## src/rtl/mem_port_scheduler_pkg.sv

```systemverilog
// Shared constants and helpers for the main-memory port scheduler.
package mem_port_scheduler_pkg;

    // Line and address widths shared with the rest of the memory subsystem.
    localparam int LINE_W = 128;
    localparam int ADDR_W = 32;

    // Scheduler FSM encoding.
    localparam logic [0:0] ST_IDLE = 1'b0;
    localparam logic [0:0] ST_BUSY = 1'b1;

    // Bits needed to hold values 0..max_val (never less than one bit).
    function automatic int cnt_width(input int max_val);
        return (max_val < 1) ? 1 : $clog2(max_val + 1);
    endfunction

endpackage

```

## src/rtl/mem_port_scheduler_picker.sv

```systemverilog
// Combinational grant picker: starved requesters first, then fixed priority
// with index 0 highest inside whichever group is selected.
module prio_starve_picker
    import mem_port_scheduler_pkg::*;
#(
    parameter int NUM_PORTS = 3,
    parameter int IDX_W     = 2
) (
    input  logic [NUM_PORTS-1:0] req_i,
    input  logic [NUM_PORTS-1:0] starved_i,
    output logic [NUM_PORTS-1:0] grant_o,
    output logic [IDX_W-1:0]     idx_o
);

    logic [NUM_PORTS-1:0] cand;

    // Narrow to starved requesters if any exist, then pick the lowest index.
    always_comb begin
        cand    = (|(req_i & starved_i)) ? (req_i & starved_i) : req_i;
        grant_o = '0;
        idx_o   = '0;
        for (int i = NUM_PORTS - 1; i >= 0; i--) begin
            if (cand[i]) begin
                grant_o    = '0;
                grant_o[i] = 1'b1;
                idx_o      = IDX_W'(i);
            end
        end
    end

endmodule

```

## src/rtl/mem_port_scheduler.sv

```systemverilog
// Schedules several line-request ports onto the single main-memory port,
// one transaction in flight, with starvation promotion and a reply watchdog.
//
// Handshake: a port raises req (with we/addr/wdata stable) and holds it until
// it sees its ready pulse; ready is a single-cycle completion strobe, err
// accompanies ready when the watchdog aborted the transaction. A req still
// high the cycle after ready is a new request. Towards memory, mem_req is a
// one-cycle launch strobe carrying mem_we/mem_addr/mem_wdata, and mem_ready is
// a one-cycle completion strobe carrying mem_rdata; mem_ready seen while idle
// is a stale reply and is dropped.
module mem_port_scheduler
    import mem_port_scheduler_pkg::*;
#(
    parameter int NUM_PORTS      = 3,
    parameter int STARVE_LIMIT   = 4,
    parameter int TIMEOUT_CYCLES = 256
) (
    input  logic                        clk,
    input  logic                        rst_n,
    input  logic [NUM_PORTS-1:0]        req,
    input  logic [NUM_PORTS-1:0]        we,
    input  logic [NUM_PORTS*ADDR_W-1:0] addr,
    input  logic [NUM_PORTS*LINE_W-1:0] wdata,
    output logic [NUM_PORTS-1:0]        ready,
    output logic [NUM_PORTS-1:0]        err,
    output logic [LINE_W-1:0]           rdata,
    output logic                        mem_req,
    output logic                        mem_we,
    output logic [ADDR_W-1:0]           mem_addr,
    output logic [LINE_W-1:0]           mem_wdata,
    input  logic [LINE_W-1:0]           mem_rdata,
    input  logic                        mem_ready,
    output logic                        timeout_flag,
    output logic [0:0]                  dbg_state_o
);

    localparam int IDX_W  = cnt_width(NUM_PORTS - 1);
    localparam int WAIT_W = cnt_width(STARVE_LIMIT);
    localparam int TMO_W  = cnt_width((TIMEOUT_CYCLES > 0) ? TIMEOUT_CYCLES - 1 : 0);
    localparam logic [WAIT_W-1:0] WAIT_MAX = WAIT_W'(STARVE_LIMIT);
    localparam logic [TMO_W-1:0]  TMO_LAST = TMO_W'((TIMEOUT_CYCLES > 0) ? TIMEOUT_CYCLES - 1 : 0);
    localparam logic              WDOG_EN  = (TIMEOUT_CYCLES > 0);

    logic [0:0]           state_q, state_d;
    logic [IDX_W-1:0]     owner_q, owner_d;
    logic [WAIT_W-1:0]    wait_cnt_q [NUM_PORTS];
    logic [WAIT_W-1:0]    wait_cnt_d [NUM_PORTS];
    logic [TMO_W-1:0]     tmo_cnt_q, tmo_cnt_d;
    logic                 timeout_q, timeout_d;

    logic [NUM_PORTS-1:0] starved;
    logic [NUM_PORTS-1:0] grant;
    logic [IDX_W-1:0]     win_idx;
    logic                 launch, complete, abort;

    // A port is starved once it has lost STARVE_LIMIT arbitrations in a row.
    always_comb begin
        for (int i = 0; i < NUM_PORTS; i++) begin
            starved[i] = (wait_cnt_q[i] == WAIT_MAX);
        end
    end

    prio_starve_picker #(
        .NUM_PORTS (NUM_PORTS),
        .IDX_W     (IDX_W)
    ) u_picker (
        .req_i     (req),
        .starved_i (starved),
        .grant_o   (grant),
        .idx_o     (win_idx)
    );

    // Per-cycle events; a real reply beats a watchdog expiry in the same cycle.
    always_comb begin
        launch   = (state_q == ST_IDLE) && (|req);
        complete = (state_q == ST_BUSY) && mem_ready;
        abort    = WDOG_EN && (state_q == ST_BUSY) && !mem_ready && (tmo_cnt_q == TMO_LAST);
    end

    // FSM, owner, watchdog counter and sticky timeout flag next-state.
    always_comb begin
        state_d   = state_q;
        owner_d   = owner_q;
        tmo_cnt_d = tmo_cnt_q;
        timeout_d = timeout_q;
        if (launch) begin
            state_d   = ST_BUSY;
            owner_d   = win_idx;
            tmo_cnt_d = '0;
        end else if (complete) begin
            state_d = ST_IDLE;
        end else if (abort) begin
            state_d   = ST_IDLE;
            timeout_d = 1'b1;
        end else if ((state_q == ST_BUSY) && WDOG_EN) begin
            tmo_cnt_d = tmo_cnt_q + TMO_W'(1);
        end
    end

    // Wait counters: dropped req clears; on launch the winner clears and
    // every other requester counts up, saturating at the limit.
    always_comb begin
        for (int i = 0; i < NUM_PORTS; i++) begin
            wait_cnt_d[i] = wait_cnt_q[i];
            if (!req[i]) begin
                wait_cnt_d[i] = '0;
            end else if (launch) begin
                if (grant[i]) begin
                    wait_cnt_d[i] = '0;
                end else if (wait_cnt_q[i] != WAIT_MAX) begin
                    wait_cnt_d[i] = wait_cnt_q[i] + WAIT_W'(1);
                end
            end
        end
    end

    // Output steering; everything is forced low while reset is asserted.
    always_comb begin
        ready     = '0;
        err       = '0;
        rdata     = '0;
        mem_req   = 1'b0;
        mem_we    = 1'b0;
        mem_addr  = '0;
        mem_wdata = '0;
        if (rst_n) begin
            if (launch) begin
                mem_req   = 1'b1;
                mem_we    = we[win_idx];
                mem_addr  = addr[int'(win_idx)*ADDR_W +: ADDR_W];
                mem_wdata = wdata[int'(win_idx)*LINE_W +: LINE_W];
            end
            for (int i = 0; i < NUM_PORTS; i++) begin
                if ((complete || abort) && (owner_q == IDX_W'(i))) begin
                    ready[i] = 1'b1;
                    err[i]   = abort;
                end
            end
            if (complete) begin
                rdata = mem_rdata;
            end
        end
    end

    // State registers with asynchronous active-low reset.
    always_ff @(posedge clk or negedge rst_n) begin
        if (!rst_n) begin
            state_q   <= ST_IDLE;
            owner_q   <= '0;
            tmo_cnt_q <= '0;
            timeout_q <= 1'b0;
            for (int i = 0; i < NUM_PORTS; i++) begin
                wait_cnt_q[i] <= '0;
            end
        end else begin
            state_q   <= state_d;
            owner_q   <= owner_d;
            tmo_cnt_q <= tmo_cnt_d;
            timeout_q <= timeout_d;
            for (int i = 0; i < NUM_PORTS; i++) begin
                wait_cnt_q[i] <= wait_cnt_d[i];
            end
        end
    end

    assign timeout_flag = timeout_q;
    assign dbg_state_o  = state_q;

endmodule
```

## config.mk

```make
export PLATFORM = asap7
export DESIGN_NAME = mem_port_scheduler
export DESIGN_NICKNAME = d
export VERILOG_FILES = /design/src/rtl/mem_port_scheduler_pkg.sv /design/src/rtl/mem_port_scheduler_picker.sv /design/src/rtl/mem_port_scheduler.sv
export SDC_FILE = /design/constraint.sdc
export NUM_CORES = 1
export LEC_CHECK = 0
export ABC_AREA = 0
export BUFFER_PORTS_ARGS = -buffer_cell BUFx2_ASAP7_75t_R
export CAP_MARGIN = 30
export CORE_AREA = 1.2 1.2 30.2 30.4
export CORNER = TC
export DETAILED_ROUTE_END_ITERATION = 8
export DIE_AREA = 0 0 31.4 31.6
export PLACE_DENSITY_LB_ADDON = 0.1
export SETUP_SLACK_MARGIN = 10.0
export SLEW_MARGIN = 5
export SYNTH_ARGS = -nofsm -noshare
export SYNTH_HDL_FRONTEND = slang
export SYNTH_HIERARCHICAL = 1
export SYNTH_MINIMUM_KEEP_SIZE = 0
export SYNTH_SLANG_ARGS = --single-unit
```

## constraint.sdc

```tcl
# times in ps, capacitances in fF
create_clock -name clk -period 960 [get_ports clk]
set_input_delay 48 -clock clk [delete_from_list [all_inputs] [get_ports clk]]
set_output_delay 48 -clock clk [all_outputs]
set_load 5 [all_outputs]
```

# Yosys cells after proc, flatten, opt, wreduce, memory -nomap -nowiden
# Cells that the tools add are included.
word_totals:
  output_inout_bits: 298
  register_bits: 21
  memories: 0
  ramBits: 0
  rom_bits: 0
  elab_cells: 100
  latch_bits: 0
  in_bits: 617
classes:
  n_eq_ne: 17
  shift: 2
  n_mux: 46
  n_reduce_logical: 19
  addsub: 4
  magnitude_cmp: 1
  bitwise_logic: 4
  multipliers: 0
  div: 0
op_table:
  columns: ["operator", "count"]
  rows:
  - ["$mux 128", 4]
  - ["$shiftx 384x10->128", 1]
  - ["$shiftx 96x8->32", 1]
  - ["$mux 32", 2]
  - ["$mux 3", 18]
  - ["$mux 8", 4]
  - ["$mux 1", 14]
  - ["$add 3x1->3 const B", 3]
  - ["$eq 3x3->1 const B", 3]
  - ["$ne 3x1->1 const B", 3]
  - ["$ne 3x3->1 const B", 3]
  - ["$add 8x1->8 const B", 1]
  - ["$eq 8x8->1 const B", 1]
  - ["$logic_and 1x1->1", 7]
  - ["$mux 2", 3]
  - ["$ne 2x1->1 const B", 3]
  - ["$reduce_and 2->1", 3]
  - ["$reduce_and 3->1", 2]
  - ["$reduce_or 3->1", 2]
  - ["$ne 2x2->1 const B", 2]
  - ["$and 3x3->3", 1]
  - ["$lt 2x3->1 const B", 1]
  - ["$not 1->1", 3]
  - ["$reduce_bool 3->1", 1]
  - ["other kinds (7)", 7]

# Longest topological paths before layout
# Gate-level depths: netlist of run 1.
depth:
  depth_word: 11
  mapped_depth: 13
  depth_no_buf: 9

# Hierarchy
# The synthesis of run 1 kept the hierarchy.
by_module_without_submodules:
  columns: ["module", "area_each_um2", "seq_area_each_um2", "cells_per_inst", "instances"]
  rows:
  - ["mem_port_scheduler", 100.558, 7.961, 1009, 1]
  - ["prio_starve_picker", 1.166, 0.000, 12, 1]

# Worst setup path after synthesis of run 1
# No wires, ideal clock.
synth_path:
  path_kind: "flip-flop to output port"
  startpoint: "register wait_cnt_q[2] in the netlist's numbering"
  endpoint: "output port mem_addr[29]"
  t_arrival_ps: 364.7
  path_buffers: 4
  path_slack_ps: 547.3
  t_required_ps: 912.0
  stages_incl_launch_ff: 14
  path_cell_list: "DFFASRHQNx1 INVx1 AND3x1 INVx2 OAI21x1 AND3x2 BUFx2 BUFx6f INVx4 AND2x2 BUFx3 BUFx3 AO22x1 AND2x2"
synth_via:
  elab_chain_len: 10
synth_lines:
  columns: ["element", "line_no", "rtl"]
  rows:
  - ["start: declaration", "mem_port_scheduler.sv:46", "logic [WAIT_W-1:0] wait_cnt_q [NUM_PORTS];"]
  - ["start signal: indexed assignment", "mem_port_scheduler.sv:161", "wait_cnt_q[i] <= wait_cnt_d[i];"]
  - ["$eq 3x3->1 *", "mem_port_scheduler.sv:59", "starved[i] = (wait_cnt_q[i] == WAIT_MAX);"]
  - ["via starved[2]", "mem_port_scheduler.sv:51", "logic [NUM_PORTS-1:0] starved;"]
  - ["$and 3x3->3 *", "mem_port_scheduler_picker.sv:19", "cand = (|(req_i & starved_i)) ? (req_i & starved_i) : req_i;"]
  - ["$reduce_or 3->1", "mem_port_scheduler_picker.sv:19", null]
  - ["$mux 3 *", "mem_port_scheduler_picker.sv:19", null]
  - ["$mux 2 (2 in series)", "mem_port_scheduler_picker.sv:23", "if (cand[i]) begin"]
  - ["$mux 2 *", "mem_port_scheduler_picker.sv:23", null]
  - ["via win_idx[1]", "mem_port_scheduler.sv:53", "logic [IDX_W-1:0] win_idx;"]
  - ["$shiftx 96x8->32 *", "mem_port_scheduler.sv:130", "mem_addr = addr[int'(win_idx)*ADDR_W +: ADDR_W];"]
  - ["$mux 32 *", "mem_port_scheduler.sv:127", "if (launch) begin"]
  - ["$mux 32 *", "mem_port_scheduler.sv:126", "if (rst_n) begin"]
  - ["end: declaration", "mem_port_scheduler.sv:29", "output logic [ADDR_W-1:0] mem_addr,"]
# The timed path passes the listed nets; every way through them passes the cells marked *.

# Final worst setup path of run 1
layout_path:
  startpoint: "register wait_cnt_q[2] in the netlist's numbering"
  endpoint: "output port mem_wdata[125]"
layout_via:
  elab_chain_len: 10
layout_lines:
  columns: ["element", "line_no", "rtl"]
  rows:
  - ["$eq 3x3->1 *", "mem_port_scheduler.sv:59", null]
  - ["via starved[2]", "mem_port_scheduler.sv:51", null]
  - ["$and 3x3->3 *", "mem_port_scheduler_picker.sv:19", null]
  - ["$reduce_or 3->1", "mem_port_scheduler_picker.sv:19", null]
  - ["$mux 3 *", "mem_port_scheduler_picker.sv:19", null]
  - ["$mux 2 (2 in series)", "mem_port_scheduler_picker.sv:23", null]
  - ["$mux 2 *", "mem_port_scheduler_picker.sv:23", null]
  - ["$shiftx 384x10->128 *", "mem_port_scheduler.sv:131", "mem_wdata = wdata[int'(win_idx)*LINE_W +: LINE_W];"]
  - ["$mux 128 *", "mem_port_scheduler.sv:127", null]
  - ["$mux 128 *", "mem_port_scheduler.sv:126", null]
  - ["end: declaration", "mem_port_scheduler.sv:30", "output logic [LINE_W-1:0] mem_wdata,"]
# Marks and branches as above.

==> results of run 1 <==
==> layer usage <==
metal	GRT usage	up-vias
M5	0.0619	4
M6	0	0
M7	0	-
M4	0.0665	628
M1	-	5181
M2	0.143	6626
M3	0.129	1307
==> layout make-up <==
| cell class | count | area, um2 | share of cell area |
|---|---|---|---|
| clock buffer | 4 | 0.598 | 0.00350 |
| inverter | 24 | 1.15 | 0.00674 |
| multi-input combinational | 870 | 84.4 | 0.494 |
| timing repair buffer | 924 | 67.9 | 0.398 |
| tap | 268 | 7.81 | 0.0458 |
| tie | 21 | 0.919 | 0.00538 |
| sequential | 21 | 7.96 | 0.0466 |
==> where the power goes <==
| group | switching (mW) | internal [mW] | total (mW) |
|---|---|---|---|
| sequential | 0.00998 | 0.0234 | 0.0333 |
| combinational | 0.142 | 0.129 | 0.272 |
| clock | 0.00869 | 0.0117 | 0.0204 |
==> logic make-up after synthesis <==
| kind of cell | after synthesis |
|---|---|
| other | 1 |
| xor gates and xnor gates | 2 |
| and+or+nand+nor | 510 |
| AOI/OAI and AO/OA | 358 |
| buffers and inverters | 129 |
| DFF | 21 |
==> per-stage QoR <==
step | power (mW) | setup slack, ps
after detailed placement | 0.306 | 319
after global placement | 0.308 | 327
final | 0.326 | 260
after floorplan | 0.214 | 547
after CTS | 0.328 | 264
after global routing | 0.340 | 220
==> cell usage in the layout (no fill, tap or decap), types with 6 or more instances in the layout <==
master / synthesis / final
AO22x1: 160 / 160
DFFASRHQNx1: 21 / 21
OA21x2: 14 / 14
NOR2x1: 11 / 11
INVx1: 21 / 20
AND4x1: 14 / 14
BUFx2: 79 / 915
AND3x1: 10 / 10
TIEHIx1: 1 / 21
BUFx3: 24 / 6
AO21x1: 170 / 170
AND2x2: 458 / 458
==> registers in the layout, summed over array words and instances (netlist names) <==
register / count
wait_cnt_q: 9
tmo_cnt_q: 8
owner_q: 2
dbg_state_o: 1
timeout_flag: 1
==> worst min-delay path by stage <==
| stage | slack [ps] | endpoint | depth (start not counted) |
|---|---|---|---|
| 5_1_grt | 20 | wait_cnt_q[8]$_DFFE_PN0P_ | 1 |
| 4_1_cts | 21 | wait_cnt_q[8]$_DFFE_PN0P_ | 1 |
| 3_5_place_dp | 63 | tmo_cnt_q[7]$_DFFE_PN0P_ | 1 |
| 3_3_place_gp | 62 | tmo_cnt_q[7]$_DFFE_PN0P_ | 1 |
| 2_1_floorplan | 27 | dbg_state_o$_DFFE_PN0P_ | 0 |
| 6_report | 19 | wait_cnt_q[8]$_DFFE_PN0P_ | 1 |
==> qor.yml, run 1 <==
synth_comb_area_leader: "simple AND/OR/NAND/NOR gates"
syn_inst: 1021
critPathArrivalTime_ps: 652
cts_root_buf: "BUFx8"
ctsResizeCount: 0
crit_path_end: "mem_wdata[125]"
synth_most_common_cell: "AND2x2"
critPathKind: "reg -> out"
cts_tree: "built"
fin_area_um2: 171
cp_slowest_stage_delay_ps: 83
synth_top_area_frac: 0.394
fmax_mhz: 1430
m4_length_um: 1180
final.fill_count: 4058
path_depth: 11
grt_overflow: 0
rows: 107
async_reset_ff_frac: 1.00
synth_area_leader_cell: "AND2x2"
synth.distinct_cells: 30
required_ps: 912
critPathTopFamily: "simple AND/OR/NAND/NOR gates"
area_growth_pct: 67.9
crit_buf_inv: 5
worstReg2RegStart: "wait_cnt_q[2]$_DFFE_PN0P_"
io_pins: 915
reg2regPathDepth: 9
synth_fa_ha_area_frac: 0
outcome: "finished with violations"
r2r_slack_ps: 617
htree_num_levels: 1
grt_pass1_vias: 12900
cts.sinks: 21
ys_top_cells_by_count: "AND2x2 (458), AO21x1 (170), AO22x1 (160), BUFx2 (79), BUFx3 (24)"
final_util: 0.204
yosys.area_share.simple: 0.443
port_buffers: 914
core_area_um2: 836
crit_path_start: "wait_cnt_q[2]$_DFFE_PN0P_"
fin_skew_ps: 2.10
hold-worst-slack_ps: 18.6
grt_start_max_net_pins: 129
hold_viol: 0
synth_xor_xnor_area_share: 0.00315
fin_crit_ps: 700
fp.dieH_um: 31.6
syn_avg_cell_area_um2: 0.0996
grt.total_usage: 0.0794
critPathLaunchType: "flip-flop"
start_util: 0.122
yosys-top-cells-area: "AND2x2 (39%), AO22x1 (21%), AO21x1 (15%), DFFASRHQNx1 (7.8%), BUFx2 (5.7%)"
crit_slowest_cell: "INVx4"
finalSetupViolCount: 0
cts_made_buffers: 3
vias: 13700
max-slew-margin-rel: -0.0412
tns_ps: 0
grt_pass1_wl_um: 9350
wl_per_cell_um: 3.29
placedInstanceArea_um2: 170
worst_slew_pin_slew_ps: 333
reg2reg_to: "wait_cnt_q[1]$_DFFE_PN0P_"
rsz0062_at_grt: "false"
path_max_fanout: 88
leakagePower_nw: 168
synth_compound_area_frac: 0.384
cap_violations: 0
ctsHoldBuffers: 0
ant_nets: 0
vias_per_cell: 6.45
wl_um: 7010
die_area_um2: 992
synth-seq-area-share: 0.0783
cts_buffer_depth: 2
ys.flop_type: "DFFASRHQNx1"
ys_ff_latch: 21
yosysWarnings: 33
final_nets: 2482
hp-class: "in -> async"
clk_latency_ps: 46
drive_gt1_frac: 0.757
cpMostUsedCell: "AND2x2"
path_cells: "INVx1, AND3x1, INVx2, OAI21x1, AND3x2, INVx4, AND2x2, BUFx3, AO22x1, AND2x2, BUFx2"
die_w_um: 31.4
end_kind: "primary output"
fin_cells: 2132
post-route-period-util: 0.729
firstDrtPassIters: 4
maxSlewViolCount: 34
drc: 0
wl_m3_um: 2550
gp_congestion: 0.629
netlist_area_um2: 102
power_density_mw_per_mm2: 1910
n_antenna_cell: 0
placed_cells: 2127
dp_hpwl_um: 5910
violations: "slew limit"
irDropWorstVdd_v: 0.000844
clkTransAtPathRegs_ps: 17
first_iter_violations: 151
postCtsSetupBuffers: 0
m2Wirelength_um: 2260
No activity file was read; power rests on OpenSTA's default activity.
==> run 2: changes to the inputs <==
Settings changed: CORE_AREA 1.2 1.2 30.2 30.4 to 1.2 1.2 30.4 30.6, DIE_AREA 0 0 31.4 31.6 to 0 0 31.6 31.8.
Clock period 960 ps to 722 ps, I/O delays scaled along.
==> qor.yml, run 2 (synthesis gave the netlist of run 1 again) <==
required_ps: 686  # was 912 ps
core_area_um2: 849  # was 836 um2
rows: 108  # was 107
fin_cells: 2141  # was 2132
layout_common_cells: "BUFx2 (914), AND2x2 (458), AO21x1 (170)"  # was BUFx2 (915), AND2x2 (458), AO21x1 (170)
largest_register_ffs: 9  # unchanged
die_w_um: 31.6  # was 31.4 um
worst_slew_pin_slew_ps: 272  # was 333 ps
area_growth_pct: 68.9  # was 67.9%
gp_congestion: 0.626  # was 0.629
drive_gt1_frac: 0.758  # was 0.757
end_kind: "primary output"  # unchanged
grt_pass1_vias: 12600  # was 12900
io_pins: 915  # unchanged
hold_viol: 0  # unchanged
irDropWorstVdd_v: 0.000944  # was 0.000844 V
tns_ps: 0  # unchanged
hp-class: "in -> async"  # unchanged
finalSetupViolCount: 0  # unchanged
grt.total_usage: 0.0827  # was 0.0794
n_antenna_cell: 0  # unchanged
final.fill_count: 4131  # was 4058
port_buffers: 914  # unchanged
final_nets: 2488  # was 2482
vias_per_cell: 6.40  # was 6.45
wl_per_cell_um: 3.45  # was 3.29 um
drc: 0  # unchanged
power_density_mw_per_mm2: 2550  # was 1910 mW/mm2
cap_violations: 0  # unchanged
critPathKind: "reg -> out"  # unchanged
die_area_mm2: 0.00100  # was 992 um2
fin_crit_ps: 625
ant_nets: 0  # unchanged
final_common_cell: "BUFx2"  # unchanged
leakagePower_nw: 170  # was 168 nW
rsz0062_at_grt: "false"  # unchanged
clkTransAtPathRegs_ps: 16  # was 17 ps
clk_latency_ps: 46  # about the same
m2Wirelength_um: 2350  # was 2260 um
critPathLaunchType: "flip-flop"  # unchanged
multi_input_area_um2: 84.4  # unchanged
cts_buffer_depth: 2  # unchanged
fp.dieH_um: 31.8  # was 31.6 um
critPathArrivalTime_ps: 589  # was 652 ps
first_iter_violations: 162  # was 151
grt_overflow: 0  # unchanged
path_max_fanout: 93  # was 88
cts_root_buf: "BUFx8"  # unchanged
wl_m3_um: 2710  # was 2550 um
max-slew-margin-rel: 0.149  # was -0.0412
outcome: "complete, no violations"  # was finished with violations
dp_hpwl_um: 6360  # was 5910 um
grt_pass1_wl_um: 9670  # was 9350 um
cts_made_buffers: 3  # unchanged
ctsResizeCount: 0  # unchanged
register_area_um2: 7.96  # unchanged
regMostFlops: "wait_cnt_q"  # unchanged
fin_skew_ps: 2.22  # was 2.10 ps
m4_length_um: 1390  # was 1180 um
post-route-period-util: 0.865
firstDrtPassIters: 4  # unchanged
fin_area_um2: 172  # was 171 um2
wl_um: 7380  # was 7010 um
fmax_mhz: 1600
postCtsSetupBuffers: 0  # unchanged
top_regs: "wait_cnt_q: 9 flops, tmo_cnt_q: 8 flops, owner_q: 2 flops"  # unchanged
htree_num_levels: 1  # unchanged
cts_tree: "built"  # unchanged
placed_cells: 2136  # was 2127
vias: 13700  # about the same
ctsHoldBuffers: 0  # unchanged
grt_start_max_net_pins: 161  # was 129
start_util: 0.120  # was 0.122
placedInstanceArea_um2: 171  # was 170 um2
cts.sinks: 21  # unchanged
maxSlewViolCount: 0  # was 34
run 2: changes by cell type in the layout (fill, tap and decap cells not counted), sizes merged:
cell | before | now
BUF | 928 | 934
run 2: worst max-delay path, stage by stage, from the launching register on:
cell,delay (ps)
DFFASRHQNx1,68
INVx1,18
AND3x1,44
INVx2,16
OAI21x1,14
AND3x2,39
INVx4,27
AND2x2,41
BUFx6f,32
BUFx24,56
AO22x1,50
AND2x2,20
BUFx2,28
run 2: layer usage:
layer  up-vias  GRT usage  share of wire
M2        6585      0.150           0.32
M5           8     0.0539           0.13
M3        1323      0.135           0.37
M7           -          0              0
M4         593     0.0766           0.19
M1        5193          -              -
M6           2          0              0
run 2: layout make-up:
type	count	share of cell area
inverters	24	0.00670
repair buffers	930	0.400
clock buffers	4	0.00424
well taps	271	0.0460
flip-flops and latches	21	0.0463
multi-input cells	870	0.491
tie cells	21	0.00535
run 2: where the power goes:
group | total, mW | switching [mW] | leakage [nW] | internal [mW]
registers | 0.0390 | 0.00800 | 3.15 | 0.0310
clock network | 0.0321 | 0.0122 | 1.02 | 0.0200
logic | 0.368 | 0.196 | 166 | 0.171
run 2: path summary, 6_finish.rpt:
check                                                from                   endpoint  slack [ps]  cells after the start
worst max-delay path            wait_cnt_q[2]$_DFFE_PN0P_              mem_wdata[60]          97                     12
worst min-delay path                                rst_n  wait_cnt_q[6]$_DFFE_PN0P_           7                      1
worst max register to register  wait_cnt_q[2]$_DFFE_PN0P_  wait_cnt_q[1]$_DFFE_PN0P_         360                     10
worst min register to register   tmo_cnt_q[7]$_DFFE_PN0P_   tmo_cnt_q[7]$_DFFE_PN0P_          62                      1
max in group asynchronous                           rst_n     owner_q[0]$_DFFE_PN0P_         684                      1
min in group clk                                   req[1]  wait_cnt_q[5]$_DFFE_PN0P_          20                      2
run 2: through the flow:
step	utilization	total power, mW	hold slack (ps)	setup WS, ps
6_report	0.202	0.439	7.16	97.4
5_1_grt	0.202	0.459	10.0	89.1
4_1_cts	0.202	0.444	10.0	139
3_5_place_dp	0.201	0.410	61.6	185
3_3_place_gp	0.201	0.413	62.2	188
2_1_floorplan	-	0.285	14.9	321
